<file path="src/rtl/uart_pkg.sv">
// rtl/uart_pkg.sv - shared UART transmit state encoding and default bit period
package uart_pkg;

  typedef enum logic [2:0] {
    IDLE   = 3'd0,
    START  = 3'd1,
    DATA   = 3'd2,
    PARITY = 3'd3,
    STOP   = 3'd4
  } tx_state_e;

  localparam int unsigned CLKS_PER_BIT_DEFAULT = 868;

endpackage

</file>
<file path="src/rtl/uart_tx_serializer_if.sv">
// rtl/uart_tx_serializer_if.sv - byte offer handshake between a producer and the UART transmitter
interface uart_tx_serializer_if;

  logic [7:0] tx_data;
  logic       tx_valid;
  logic       tx_ready;

  modport master (output tx_data, output tx_valid, input tx_ready);
  modport slave  (input tx_data, input tx_valid, output tx_ready);

endinterface

</file>
<file path="src/rtl/uart_baud_tick.sv">
// rtl/uart_baud_tick.sv - 16-bit bit-period down-counter, tick while the count sits at zero
module uart_baud_tick (
  input  logic        CLK,
  input  logic        RST,
  input  logic        load_i,
  input  logic [15:0] load_value_i,
  output logic        tick_o
);

  logic [15:0] count_q, count_d;

  always_comb begin
    count_d = count_q;
    if (load_i) begin
      count_d = load_value_i;
    end else if (count_q != 16'd0) begin
      count_d = count_q - 16'd1;
    end
  end

  always_ff @(posedge CLK or negedge RST) begin
    if (!RST) begin
      count_q <= 16'd0;
    end else begin
      count_q <= count_d;
    end
  end

  assign tick_o = (count_q == 16'd0);

endmodule

</file>
<file path="src/rtl/uart_tx_serializer.sv">
// rtl/uart_tx_serializer.sv - UART byte serializer: start, 8 data bits LSB first, optional parity, stop
// Parity bit is built in only when UART_TX_PARITY_EN is defined.
module uart_tx_serializer
  import uart_pkg::*;
#(
  parameter int unsigned CLKS_PER_BIT = CLKS_PER_BIT_DEFAULT,
  parameter int unsigned STOP_BITS    = 1,
  parameter int unsigned PARITY_ODD   = 0
) (
  input  logic                 CLK,
  input  logic                 RST,
  uart_tx_serializer_if.slave  s_if,
  output logic                 TX,
  output logic                 BUSY
);

  if (CLKS_PER_BIT < 2 || CLKS_PER_BIT > 65535 || STOP_BITS < 1 || STOP_BITS > 2 || PARITY_ODD > 1)
  begin : g_bad_param
    $error("uart_tx_serializer: illegal parameter value");
  end

  localparam logic [15:0] RELOAD    = 16'(CLKS_PER_BIT - 1);
  localparam logic [2:0]  LAST_STOP = 3'(STOP_BITS - 1);

  tx_state_e  state_q, state_d;
  logic       tx_q, tx_d;
  logic       ready_q, ready_d;
  logic [7:0] shift_q, shift_d;
  logic [2:0] idx_q, idx_d;
  logic       load;
  logic       tick;

`ifdef UART_TX_PARITY_EN
  logic parity_q, parity_d;
`endif

  uart_baud_tick u_baud_tick (
    .CLK          (CLK),
    .RST          (RST),
    .load_i       (load),
    .load_value_i (RELOAD),
    .tick_o       (tick)
  );

  always_ff @(posedge CLK or negedge RST) begin
    if (!RST) begin
      state_q <= IDLE;
      tx_q    <= 1'b1;
      ready_q <= 1'b1;
      shift_q <= 8'd0;
      idx_q   <= 3'd0;
`ifdef UART_TX_PARITY_EN
      parity_q <= 1'b0;
`endif
    end else begin
      state_q <= state_d;
      tx_q    <= tx_d;
      ready_q <= ready_d;
      shift_q <= shift_d;
      idx_q   <= idx_d;
`ifdef UART_TX_PARITY_EN
      parity_q <= parity_d;
`endif
    end
  end

  always_comb begin
    state_d = state_q;
    case (state_q)
      IDLE:   if (s_if.tx_valid) state_d = START;
      START:  if (tick) state_d = DATA;
`ifdef UART_TX_PARITY_EN
      DATA:   if (tick && idx_q == 3'd7) state_d = PARITY;
      PARITY: if (tick) state_d = STOP;
`else
      DATA:   if (tick && idx_q == 3'd7) state_d = STOP;
`endif
      STOP:   if (tick && idx_q == LAST_STOP) state_d = IDLE;
      default: state_d = IDLE;
    endcase
  end

  // Shift register drains LSB first; parity is latched at accept so it survives the drain.
  always_comb begin
    tx_d    = tx_q;
    ready_d = ready_q;
    shift_d = shift_q;
    idx_d   = idx_q;
    load    = 1'b0;
`ifdef UART_TX_PARITY_EN
    parity_d = parity_q;
`endif
    case (state_q)
      IDLE: if (s_if.tx_valid) begin
        shift_d = s_if.tx_data;
        tx_d    = 1'b0;
        ready_d = 1'b0;
        idx_d   = 3'd0;
        load    = 1'b1;
`ifdef UART_TX_PARITY_EN
        parity_d = (^s_if.tx_data) ^ PARITY_ODD[0];
`endif
      end
      START: if (tick) begin
        tx_d    = shift_q[0];
        shift_d = shift_q >> 1;
        load    = 1'b1;
      end
      DATA: if (tick) begin
        load = 1'b1;
        if (idx_q == 3'd7) begin
          idx_d = 3'd0;
`ifdef UART_TX_PARITY_EN
          tx_d = parity_q;
`else
          tx_d = 1'b1;
`endif
        end else begin
          idx_d   = idx_q + 3'd1;
          tx_d    = shift_q[0];
          shift_d = shift_q >> 1;
        end
      end
`ifdef UART_TX_PARITY_EN
      PARITY: if (tick) begin
        tx_d = 1'b1;
        load = 1'b1;
      end
`endif
      STOP: if (tick) begin
        if (idx_q == LAST_STOP) begin
          idx_d   = 3'd0;
          ready_d = 1'b1;
          shift_d = 8'd0;
        end else begin
          idx_d = idx_q + 3'd1;
          load  = 1'b1;
        end
      end
      default: ;
    endcase
  end

  assign TX            = tx_q;
  assign s_if.tx_ready = ready_q;
  assign BUSY          = (state_q != IDLE);

endmodule

</file>
<file path="src/flat_wrapper.sv">
// flat-port wrapper written by rule: the top's interface ports become plain ports
module uart_tx_serializer_flat import uart_pkg::*;
#(
  parameter int unsigned CLKS_PER_BIT = CLKS_PER_BIT_DEFAULT,
  parameter int unsigned STOP_BITS    = 1,
  parameter int unsigned PARITY_ODD   = 0
)
  (CLK, RST, TX, BUSY, s_if_tx_data, s_if_tx_valid, s_if_tx_ready);
  uart_tx_serializer_if s_if_i ();
  input  logic CLK;
  input  logic RST;
  output logic TX;
  output logic BUSY;
  input wire logic [$bits(s_if_i.tx_data)-1:0] s_if_tx_data;
  input wire logic [$bits(s_if_i.tx_valid)-1:0] s_if_tx_valid;
  output wire logic [$bits(s_if_i.tx_ready)-1:0] s_if_tx_ready;
  assign s_if_i.tx_data = s_if_tx_data;
  assign s_if_i.tx_valid = s_if_tx_valid;
  assign s_if_tx_ready = s_if_i.tx_ready;
  uart_tx_serializer #(.CLKS_PER_BIT(CLKS_PER_BIT), .STOP_BITS(STOP_BITS), .PARITY_ODD(PARITY_ODD)) u_core (.CLK(CLK), .RST(RST), .s_if(s_if_i), .TX(TX), .BUSY(BUSY));
endmodule
</file>
<file path="config.mk">
export PLATFORM = asap7
export DESIGN_NAME = uart_tx_serializer_flat
export DESIGN_NICKNAME = d
export VERILOG_FILES = /design/src/rtl/uart_pkg.sv /design/src/rtl/uart_tx_serializer_if.sv /design/src/rtl/uart_baud_tick.sv /design/src/rtl/uart_tx_serializer.sv /design/src/flat_wrapper.sv
export SDC_FILE = /design/constraint.sdc
export NUM_CORES = 1
export LEC_CHECK = 0
export BUFFER_PORTS_ARGS = -buffer_cell BUFx2_ASAP7_75t_R
export CAP_MARGIN = 10
export CORE_UTILIZATION = 65
export CORNER = BC
export DETAILED_ROUTE_END_ITERATION = 8
export GPL_TIMING_DRIVEN = 0
export PLACE_DENSITY_LB_ADDON = 0.15
export SYNTH_ARGS = -nofsm -noshare
export SYNTH_HDL_FRONTEND = slang
export SYNTH_SLANG_ARGS = --single-unit
</file>
<file path="constraint.sdc">
# times in ps, capacitances in fF
create_clock -name CLK -period 360 [get_ports CLK]
set_input_delay 54 -clock CLK [delete_from_list [all_inputs] [get_ports CLK]]
set_output_delay 54 -clock CLK [all_outputs]
set_load 2 [all_outputs]
</file>
==> flow_metrics.env, run 1 <==
export IMPL_leakage_nw=16.5
export IMPL_postLayoutCellArea_um2=32.1
export IMPL_p_sw_frac=0.337
export IMPL_outcome="complete, no violations"
export IMPL_grt_pass1_wl_um=716
export IMPL_path_clk_slew_ps=24
export IMPL_drc=0
export IMPL_finClkSkew_ps=3.49
export IMPL_p_seq_frac=0.446
export IMPL_critPathCaptureType="flip-flop"
export IMPL_vias=1818
export IMPL_syn_to_final_growth_pct=15.9
export IMPL_final_util=0.799
export IMPL_postLayoutSetupSlackWorst_ps=144
export IMPL_gr_total_overflow=0
export IMPL_drv_slew=0
export IMPL_via_per_inst=6.25
export IMPL_synth_seq_cells=32
export IMPL_combPwrFrac=0.360
export IMPL_placed_area_um2=31.4
export IMPL_synth_largest_area_cell="DFFASRHQNx1"
export IMPL_setup_worst_path_class="flip-flop to flip-flop"
export IMPL_p_int_uw=306
export IMPL_ys_seq_area_frac=0.437
export IMPL_start_util=0.689
export IMPL_critPathRequiredTime_ps=384
export IMPL_die_y_um=8.53
export IMPL_synthDistinctLibCells=30
export IMPL_path_max_fanout=10
export IMPL_total_power_uw=461
export IMPL_syn_area_per_cell_um2=0.144
export IMPL_core_rowCount=23
export IMPL_post_cts_resized=0
export IMPL_ant_nets=0
export IMPL_nets=255
export IMPL_core_um2=40.2
export IMPL_root_buffer="BUFx2"
export IMPL_cts_hold_buf=0
export IMPL_grtUsageTotal=0.0796
export IMPL_fin_crit_ps=216
export IMPL_syn_inst=193
export IMPL_cts_tree="done"
export IMPL_io_pin_count=14
export IMPL_drt_wirelength_per_cell_um=1.42
export IMPL_cp_startpoint="u_core.u_baud_tick.count_q[1]$_DFFE_PN0P_"
export IMPL_dp_hpwl_um=307
export IMPL_die_area_um2=72.8
export IMPL_fin_crit_sh=0.599
export IMPL_gp_congestion=0.522
export IMPL_hold_viol=0
export IMPL_num_antenna_cells=0
export IMPL_die_width_um=8.53
export IMPL_syn_area_um2=27.7
export IMPL_r2r_start="u_core.u_baud_tick.count_q[1]$_DFFE_PN0P_"
export IMPL_insertion_delay_ps=38
export IMPL_clock_sinks=32
export IMPL_io_buffers=13
export IMPL_relSlewSlack=0.666
export IMPL_p_switching_uw=155
export IMPL_cp_slowest_stage_delay_ps=57
export IMPL_pre_cts_slack_ps=147
export IMPL_yosysWarnings=1
export IMPL_rsz0062_at_grt="no"
export IMPL_r2r_setup_slack_ps=144
export IMPL_tightest_slew_ps=107
export IMPL_clockBufferDepth=2
export IMPL_start_kind="flip-flop"
export IMPL_drive_gt1_frac=0.331
export IMPL_synth_area_top_cells="DFFASRHQNx1 (44%), OA21x2 (5.9%), AO21x1 (5.0%), INVx1 (4.3%), AND3x1 (3.8%)"
export IMPL_yosys_area_top_type_share=0.437
export IMPL_routed_wl_um=412
export IMPL_r2r_cells=6
export IMPL_power_density_nw_per_um2=14400
export IMPL_setup_viol=0
export IMPL_drt_iter0_markers=22
export IMPL_peakVddDrop_uv=4060
export IMPL_firstDrtPassIters=4
export IMPL_grt_pass1_vias=1722
export IMPL_route_m4_wl_um=36
export IMPL_numCtsBuffers=5
export IMPL_tns_ps=0
export IMPL_hp_class="primary input to asynchronous set/reset pin"
export IMPL_dr_wl_m3_um=215
export IMPL_grt_max_degree=33
export IMPL_arrival_ps=240
export IMPL_crit_path_top_delay_cell="DFFASRHQNx1"
export IMPL_max_freq_mhz=4640
export IMPL_htree_levels=2
export IMPL_crit_path_cell_trace="AND4x2 -> AND4x2 -> BUFx3 -> AO21x1 -> BUFx3 -> OR2x2"
export IMPL_cts_setup_buffers=0
export IMPL_wl_m2_um=152
export IMPL_drv_cap=0
export IMPL_clockPowerShare=0.194
[worst max-delay path, delay by kind of cell (launching register included)]
family	cells	cell delay, ps
AOI/OAI and AO/OA	1	16
and+or+nand+nor	3	85
DFF	1	57
buffers and inverters	2	40
[layout by cell type (no fill, tap or decap), types with 2 or more instances in the layout]
| master | count |
|---|---|
| OA211x2 | 3 |
| NAND2x2 | 2 |
| AND2x2 | 6 |
| AND3x1 | 12 |
| OR4x1 | 2 |
| DFFASRHQNx1 | 32 |
| OAI22x1 | 7 |
| XOR2x2 | 4 |
| NAND2x1 | 7 |
| TIEHIx1 | 32 |
| OAI21x1 | 4 |
| INVx1 | 27 |
| BUFx3 | 7 |
| XNOR2x2 | 5 |
| OA21x2 | 16 |
| BUFx2 | 19 |
| AND4x1 | 3 |
| AND4x2 | 4 |
| AOI21x1 | 8 |
| OR3x1 | 6 |
| OR2x2 | 6 |
| NOR2x1 | 7 |
| AO21x1 | 16 |
[cells in the mapped netlist (all sizes together)]
cell,count
MAJ,1
NOR2,8
OAI21,4
OR4,2
AO21,16
TIEHI,1
XNOR2,5
AOI211,1
OAI22,7
INV,28
OA21,16
AND2,6
AND4,7
AND3,12
AO211,1
BUF,8
OA211,3
XOR2,4
NAND3,1
AOI21,8
OR2,6
AND5,1
OR3,6
NAND2,9
DFFASRHQN,32
[registers in the layout, summed over array words and instances (netlist names)]
signal                      cells
u_core.idx_q                    3
u_core.TX                       1
u_core.u_baud_tick.count_q     16
u_core.shift_q                  8
u_core.state_q                  3
u_core.s_if.tx_ready            1
[kinds of logic (layout without fill, tap and decap cells)]
| family | Yosys count | in the layout | share of synthesized area |
|---|---|---|---|
| DFF | 32 | 32 | 0.437 |
| and+or+nand+nor | 58 | 58 | 0.211 |
| AOI/OAI and AO/OA | 56 | 56 | 0.224 |
| buffers and inverters | 36 | 57 | 0.0694 |
| xor gates and xnor gates | 9 | 9 | 0.0521 |
| other | 1 | 32 | 0.00158 |
| adders and majority gates | 1 | 1 | 0.00473 |
[metal layers]
layer / up-vias / share of wire / global-route usage
M3: 85 / 0.52 / 0.163
M2: 1006 / 0.37 / 0.177
M6: 0 / 0 / 0
M4: 8 / 0.087 / 0.0301
M1: 719 / - / -
M7: - / 0 / 0
M5: 0 / 0.019 / 0.0192
[per-stage QoR]
| step | cells | hold slack, ps |
|---|---|---|
| final | 291 | 29.3 |
| after global routing | 291 | 29.3 |
| after CTS | 291 | 31.0 |
| after detailed placement | 283 | 37.4 |
| after global placement | 283 | 37.0 |
| after floorplan | 224 | 28.2 |
[path summary, 6_finish.rpt]
kind                                                               to
min reg2reg                u_core.u_baud_tick.count_q[15]$_DFFE_PN0P_
max reg2reg                 u_core.u_baud_tick.count_q[8]$_DFFE_PN0P_
max in group asynchronous            u_core.s_if.tx_ready$_DFFE_PN1P_
min in group CLK           u_core.u_baud_tick.count_q[15]$_DFFE_PN0P_
min                        u_core.u_baud_tick.count_q[14]$_DFFE_PN0P_
max                         u_core.u_baud_tick.count_q[8]$_DFFE_PN0P_
[area by class of cell]
type	instances	area, um^2
buffer	8	0.685
clock buffer	6	0.598
clock inverter	2	0.160
fill	205	8.11
inverter	28	1.24
multi-input combinational	124	13.6
sequential	32	12.1
tap	46	1.34
tie	32	1.40
timing repair buffer	13	0.948
[power groups by stage]
stage / Clock [mW] / Combinational [mW] / Sequential, mW
detailed placement: 0 / 0.166 / 0.209
global route: 0.0951 / 0.174 / 0.208
finish: 0.0896 / 0.166 / 0.206
CTS: 0.0913 / 0.166 / 0.206
floorplan: 0 / 0.149 / 0.205
global placement: 0 / 0.163 / 0.209
Power figures use the tool's default switching activity.
==> inputs of run 2 (changes only) <==
CORE_UTILIZATION = 54   (was 65)
clock period = 185 ps   (was 360 ps; I/O delays follow)
==> run 2 against run 1 <==
Against the previous run:
- the flow now finishes with violations (setup timing)
- clock skew grew 0.16 ps
- via count grew 11%
- first-iteration DRC count grew 50%
- flip-flop and latch count is the same
- power grew 110%
- critical path depth is the same
- cell count grew 12%
- critical path type unchanged
- critical endpoint is now u_core.shift_q[2]$_DFFE_PN0P_
- highest routed layer unchanged
==> flow_metrics.env, run 2 (synthesis gave the netlist of run 1 again) <==
export IMPL_final_util=0.712
export IMPL_fin_crit_sh=1.04
export IMPL_ant_nets=0
export IMPL_regMostFlops="u_core.u_baud_tick.count_q"
export IMPL_power_density_nw_per_um2=27000
export IMPL_postLayoutSetupSlackWorst_ps=-7.97
export IMPL_tns_ps=-63.4
export IMPL_routed_wl_um=499
export IMPL_globalRoutem2Util=0.160
export IMPL_die_width_um=9.17
export IMPL_drt_wirelength_per_cell_um=1.53
export IMPL_drv_slew=0
export IMPL_io_pin_count=14
export IMPL_reg_top3="u_core.u_baud_tick.count_q: 16 flops, u_core.shift_q: 8 flops"
export IMPL_drc=0
export IMPL_io_buffers=13
export IMPL_largest_register_ffs=16
export IMPL_globalRoutem4Util=0.0230
export IMPL_vias=2024
export IMPL_tightest_slew_ps=111
export IMPL_violations="setup timing"
export IMPL_grt_busiest_layer="M2"
export IMPL_nets=284
export IMPL_leakage_nw=21.2
export IMPL_root_buffer="BUFx2"
export IMPL_critPathRequiredTime_ps=210
export IMPL_start_util=0.554
export IMPL_die_y_um=9.17
export IMPL_hold_viol=0
export IMPL_placed_area_um2=31.8
export IMPL_pre_cts_slack_ps=-22.0
export IMPL_p_sw_frac=0.325
export IMPL_grtUsageTotal=0.0755
export IMPL_core_um2=50.0
export IMPL_gr_total_overflow=0
export IMPL_drt_iter0_markers=33
export IMPL_drive_gt1_frac=0.420
export IMPL_via_per_inst=6.21
export IMPL_start_kind="flip-flop"
export IMPL_dp_hpwl_um=327
export IMPL_clockBufferDepth=2
export IMPL_gp_congestion=0.532
export IMPL_p_seq_frac=0.399
export IMPL_setup_viol=12
export IMPL_p_int_uw=650
export IMPL_clock_sinks=32
export IMPL_combPwrFrac=0.415
export IMPL_path_max_fanout=10
export IMPL_core_rowCount=26
export IMPL_critPathCaptureType="flip-flop"
export IMPL_htree_levels=2
export IMPL_finClkSkew_ps=3.65
export IMPL_setup_worst_path_class="flip-flop to flip-flop"
export IMPL_gr_usage_m3=0.157
export IMPL_relSlewSlack=0.652
export IMPL_clockPowerShare=0.185
export IMPL_outcome="finished, violations left"
export IMPL_cts_tree="done"
export IMPL_layout_common_cells="DFFASRHQNx1 (32), TIEHIx1 (32), BUFx3 (28)"
export IMPL_hp_class="primary input to asynchronous set/reset pin"
export IMPL_syn_to_final_growth_pct=28.4
export IMPL_holdWs_ps=3.23
export IMPL_grt_pass1_vias=1875
export IMPL_rsz0062_at_grt="yes"
export IMPL_fin_crit_ps=193
export IMPL_postLayoutCellArea_um2=35.6
export IMPL_max_freq_mhz=5180
export IMPL_firstDrtPassIters=2
export IMPL_die_area_um2=84.0
export IMPL_path_clk_slew_ps=24
export IMPL_numCtsBuffers=5
export IMPL_p_switching_uw=312
export IMPL_insertion_delay_ps=38
export IMPL_grt_pass1_wl_um=824
export IMPL_drv_cap=0
export IMPL_peakVddDrop_uv=4700
export IMPL_arrival_ps=218
export IMPL_grt_max_degree=33
export IMPL_num_antenna_cells=0
-- run 2: timing repair --
item	in CTS	in global routing
hold buffers	0	0
pin swaps	6	8
setup endpoints to repair	25	21
gates resized for setup	7	4
setup buffers	21	10
-- run 2: final timing paths --
check	cells past startpoint	slack (ps)	startpoint	endpoint
worst max-delay path	6	-8	u_core.u_baud_tick.count_q[9]$_DFFE_PN0P_	u_core.shift_q[2]$_DFFE_PN0P_
worst min-delay path	1	3	RST	u_core.shift_q[3]$_DFFE_PN0P_
worst max register to register	6	-8	u_core.u_baud_tick.count_q[9]$_DFFE_PN0P_	u_core.shift_q[2]$_DFFE_PN0P_
worst min register to register	1	41	u_core.idx_q[2]$_DFFE_PN0P_	u_core.idx_q[2]$_DFFE_PN0P_
max in group asynchronous	1	130	RST	u_core.s_if.tx_ready$_DFFE_PN1P_
min in group CLK	4	14	s_if_tx_data[3]	u_core.shift_q[3]$_DFFE_PN0P_
-- run 2: critical path, stage by stage (launching register included) --
cell,delay (ps)
DFFASRHQNx1,48
AND5x2,33
AND4x2,32
AO21x1,17
BUFx6f,16
AO21x1,14
OA21x2,16
-- run 2: final cells by class --
class                   count  area [um^2]
fillers                   289         14.4
tie cells                  32         1.40
multi-input cells         124         13.8
repair buffers             44         3.83
well taps                  52         1.52
clock buffers               7        0.714
clock inverters             1       0.0729
plain buffers               6        0.875
inverters                  28         1.25
flip-flops and latches     32         12.1
-- run 2: layer usage --
| layer | vias up | wire [um] |
|---|---|---|
| M7 | - | 0 |
| M6 | 0 | 0 |
| M5 | 0 | 15 |
| M4 | 16 | 35 |
| M3 | 87 | 257 |
| M2 | 1144 | 191 |
| M1 | 777 | - |
-- run 2: power by group through the flow --
stage	Combinational, mW	Sequential (mW)	Clock, mW
2_1_floorplan	0.291	0.398	0
3_3_place_gp	0.319	0.407	0
3_5_place_dp	0.324	0.408	0
4_1_cts	0.389	0.384	0.179
5_1_grt	0.418	0.388	0.187
6_report	0.400	0.384	0.178
-- run 2: stage by stage --
step	total power [mW]	cells
2_1_floorplan	0.689	224
3_3_place_gp	0.726	289
3_5_place_dp	0.732	289
4_1_cts	0.952	317
5_1_grt	0.994	326
6_report	0.962	326
==> inputs of run 3 (changes only) <==
BUFFER_PORTS_ARGS = default   (was -buffer_cell BUFx2_ASAP7_75t_R)
CORE_UTILIZATION = 56   (was 54)
DONT_BUFFER_PORTS = 1   (was default)
==> run 3 against run 2 <==
Against the previous run:
- the flow still finishes with violations (setup timing)
- power increased by 4.0%
- critical path type unchanged
- largest cell class unchanged
- largest power group unchanged
- combinational power decreased by 2%
- utilization increased by 2.4 points
- final area decreased by 2.9%
- flip-flop and latch count unchanged
- setup slack improved by 1.2 ps
==> flow_metrics.env, run 3 (synthesis gave the netlist of run 1 again) <==
export IMPL_power_density_nw_per_um2=28900
export IMPL_numCtsBuffers=5
export IMPL_setup_viol=13
export IMPL_gr_total_overflow=0
export IMPL_core_rowCount=25
export IMPL_peakVddDrop_uv=6950
export IMPL_grt_pass1_wl_um=825
export IMPL_die_area_um2=81.7
export IMPL_leakage_nw=20.6
export IMPL_clockBufferDepth=2
export IMPL_critPathCaptureType="flip-flop"
export IMPL_crit_path_top_delay_cell="DFFASRHQNx1"
export IMPL_drc=0
export IMPL_path_delay_family="simple AND/OR/NAND/NOR gates"
export IMPL_setup_worst_path_class="flip-flop to flip-flop"
export IMPL_syn_to_final_growth_pct=24.8
export IMPL_violations="setup timing"
export IMPL_die_width_um=9.04
export IMPL_path_clk_slew_ps=24
export IMPL_rsz0062_at_grt="yes"
export IMPL_insertion_delay_ps=38
export IMPL_nets=270
export IMPL_core_um2=47.0
export IMPL_critPathBufInv=1
export IMPL_routed_wl_um=503
export IMPL_fin_crit_ps=192
export IMPL_cts_tree="done"
export IMPL_via_per_inst=6.49
export IMPL_crit_path_cell_trace="AND4x2 -> AND4x2 -> AO21x1 -> BUFx6f -> AO21x1 -> OA21x2"
export IMPL_drt_wirelength_per_cell_um=1.62
export IMPL_grt_pass1_vias=1892
export IMPL_drive_gt1_frac=0.388
export IMPL_htree_levels=2
export IMPL_largest_register_ffs=16
export IMPL_hold_viol=0
export IMPL_start_kind="flip-flop"
export IMPL_hp_class="primary input to flip-flop"
export IMPL_pre_cts_slack_ps=-20.9
export IMPL_start_util=0.590
export IMPL_regMostFlops="u_core.u_baud_tick.count_q"
export IMPL_firstDrtPassIters=4
export IMPL_io_buffers=0
export IMPL_num_antenna_cells=0
export IMPL_outcome="finished, violations left"
export IMPL_fin_crit_sh=1.04
export IMPL_ant_nets=0
export IMPL_root_buffer="BUFx2"
export IMPL_critPathRequiredTime_ps=210
export IMPL_max_freq_mhz=5210
export IMPL_drv_slew=0
export IMPL_dp_hpwl_um=342
export IMPL_relSlewSlack=0.669
export IMPL_holdWs_ps=2.07
export IMPL_cp_num_cells=6
export IMPL_arrival_ps=217
export IMPL_postLayoutSetupSlackWorst_ps=-6.81
export IMPL_reg_top3="u_core.u_baud_tick.count_q: 16 flops, u_core.shift_q: 8 flops"
export IMPL_finClkSkew_ps=3.75
export IMPL_tns_ps=-53.3
export IMPL_vias=2011
export IMPL_cp_slowest_stage_delay_ps=47
export IMPL_hold_path_depth=3
export IMPL_die_y_um=9.04
export IMPL_drv_cap=0
export IMPL_path_max_fanout=10
export IMPL_drt_iter0_markers=40
export IMPL_layout_common_cells="DFFASRHQNx1 (32), TIEHIx1 (32), BUFx3 (28)"
export IMPL_io_pin_count=14
export IMPL_grtUsageTotal=0.0815
export IMPL_clock_sinks=32
export IMPL_r2r_cells=6
export IMPL_grt_max_degree=33
export IMPL_tightest_slew_ps=106
export IMPL_gp_congestion=0.564
## run 3: worst paths after layout
| path | to | from | slack (ps) |
|---|---|---|---|
| max | u_core.shift_q[2]$_DFFE_PN0P_ | u_core.u_baud_tick.count_q[3]$_DFFE_PN0P_ | -7 |
| min | u_core.shift_q[4]$_DFFE_PN0P_ | s_if_tx_data[4] | 2 |
| max reg2reg | u_core.shift_q[2]$_DFFE_PN0P_ | u_core.u_baud_tick.count_q[3]$_DFFE_PN0P_ | -7 |
| min reg2reg | u_core.idx_q[2]$_DFFE_PN0P_ | u_core.idx_q[2]$_DFFE_PN0P_ | 42 |
| max in group asynchronous | u_core.TX$_DFFE_PN1P_ | RST | 135 |
| min in group asynchronous | u_core.shift_q[7]$_DFFE_PN0P_ | RST | 5 |
## run 3: tightest hold or removal path: cells and delay by family
kind            cells  cell delay [ps]
compound gates      2               22
buf+inv             1                4
## run 3: repair_timing
item                                    in CTS  in global routing
setup buffers                               24                  4
resized for setup                           12                  0
gates cloned                                 0                  0
endpoints found under the setup margin      25                 19
endpoints found under the hold margin       32                  1
hold buffers                                 1                  1
pin swaps                                    6                  3
## run 3: stage by stage
step / cell area (um^2) / util / cells / power [mW]
after floorplan: 29.3 / - / 224 / 0.689
after global placement: 30.8 / 0.654 / 274 / 0.707
after detailed placement: 30.8 / 0.654 / 274 / 0.719
after CTS: 34.3 / 0.730 / 306 / 0.995
after global routing: 34.6 / 0.736 / 310 / 1.03
final: 34.6 / 0.736 / 310 / 1.00
## run 3: report_power, final
group	switching, mW	internal [mW]	total (mW)
registers	0.0553	0.328	0.383
logic	0.167	0.228	0.394
clock network	0.0900	0.133	0.223
total	0.312	0.689	1.00
## run 3: layer usage
layer | GRT usage | wire (um)
M2 | 0.172 | 176
M3 | 0.177 | 277
M4 | 0.0234 | 36
M5 | 0.0224 | 12
M6 | 0 | 0
M7 | 0 | 0
## run 3: area by class of cell
cell class                 instances  area [um^2]
inverter                          28         1.25
sequential                        32         12.1
tap                               50         1.46
multi-input combinational        124         13.9
timing repair buffer              30         2.60
buffer                             6        0.875
tie                               32         1.40
clock buffer                       8         1.01
fill                             224         12.4
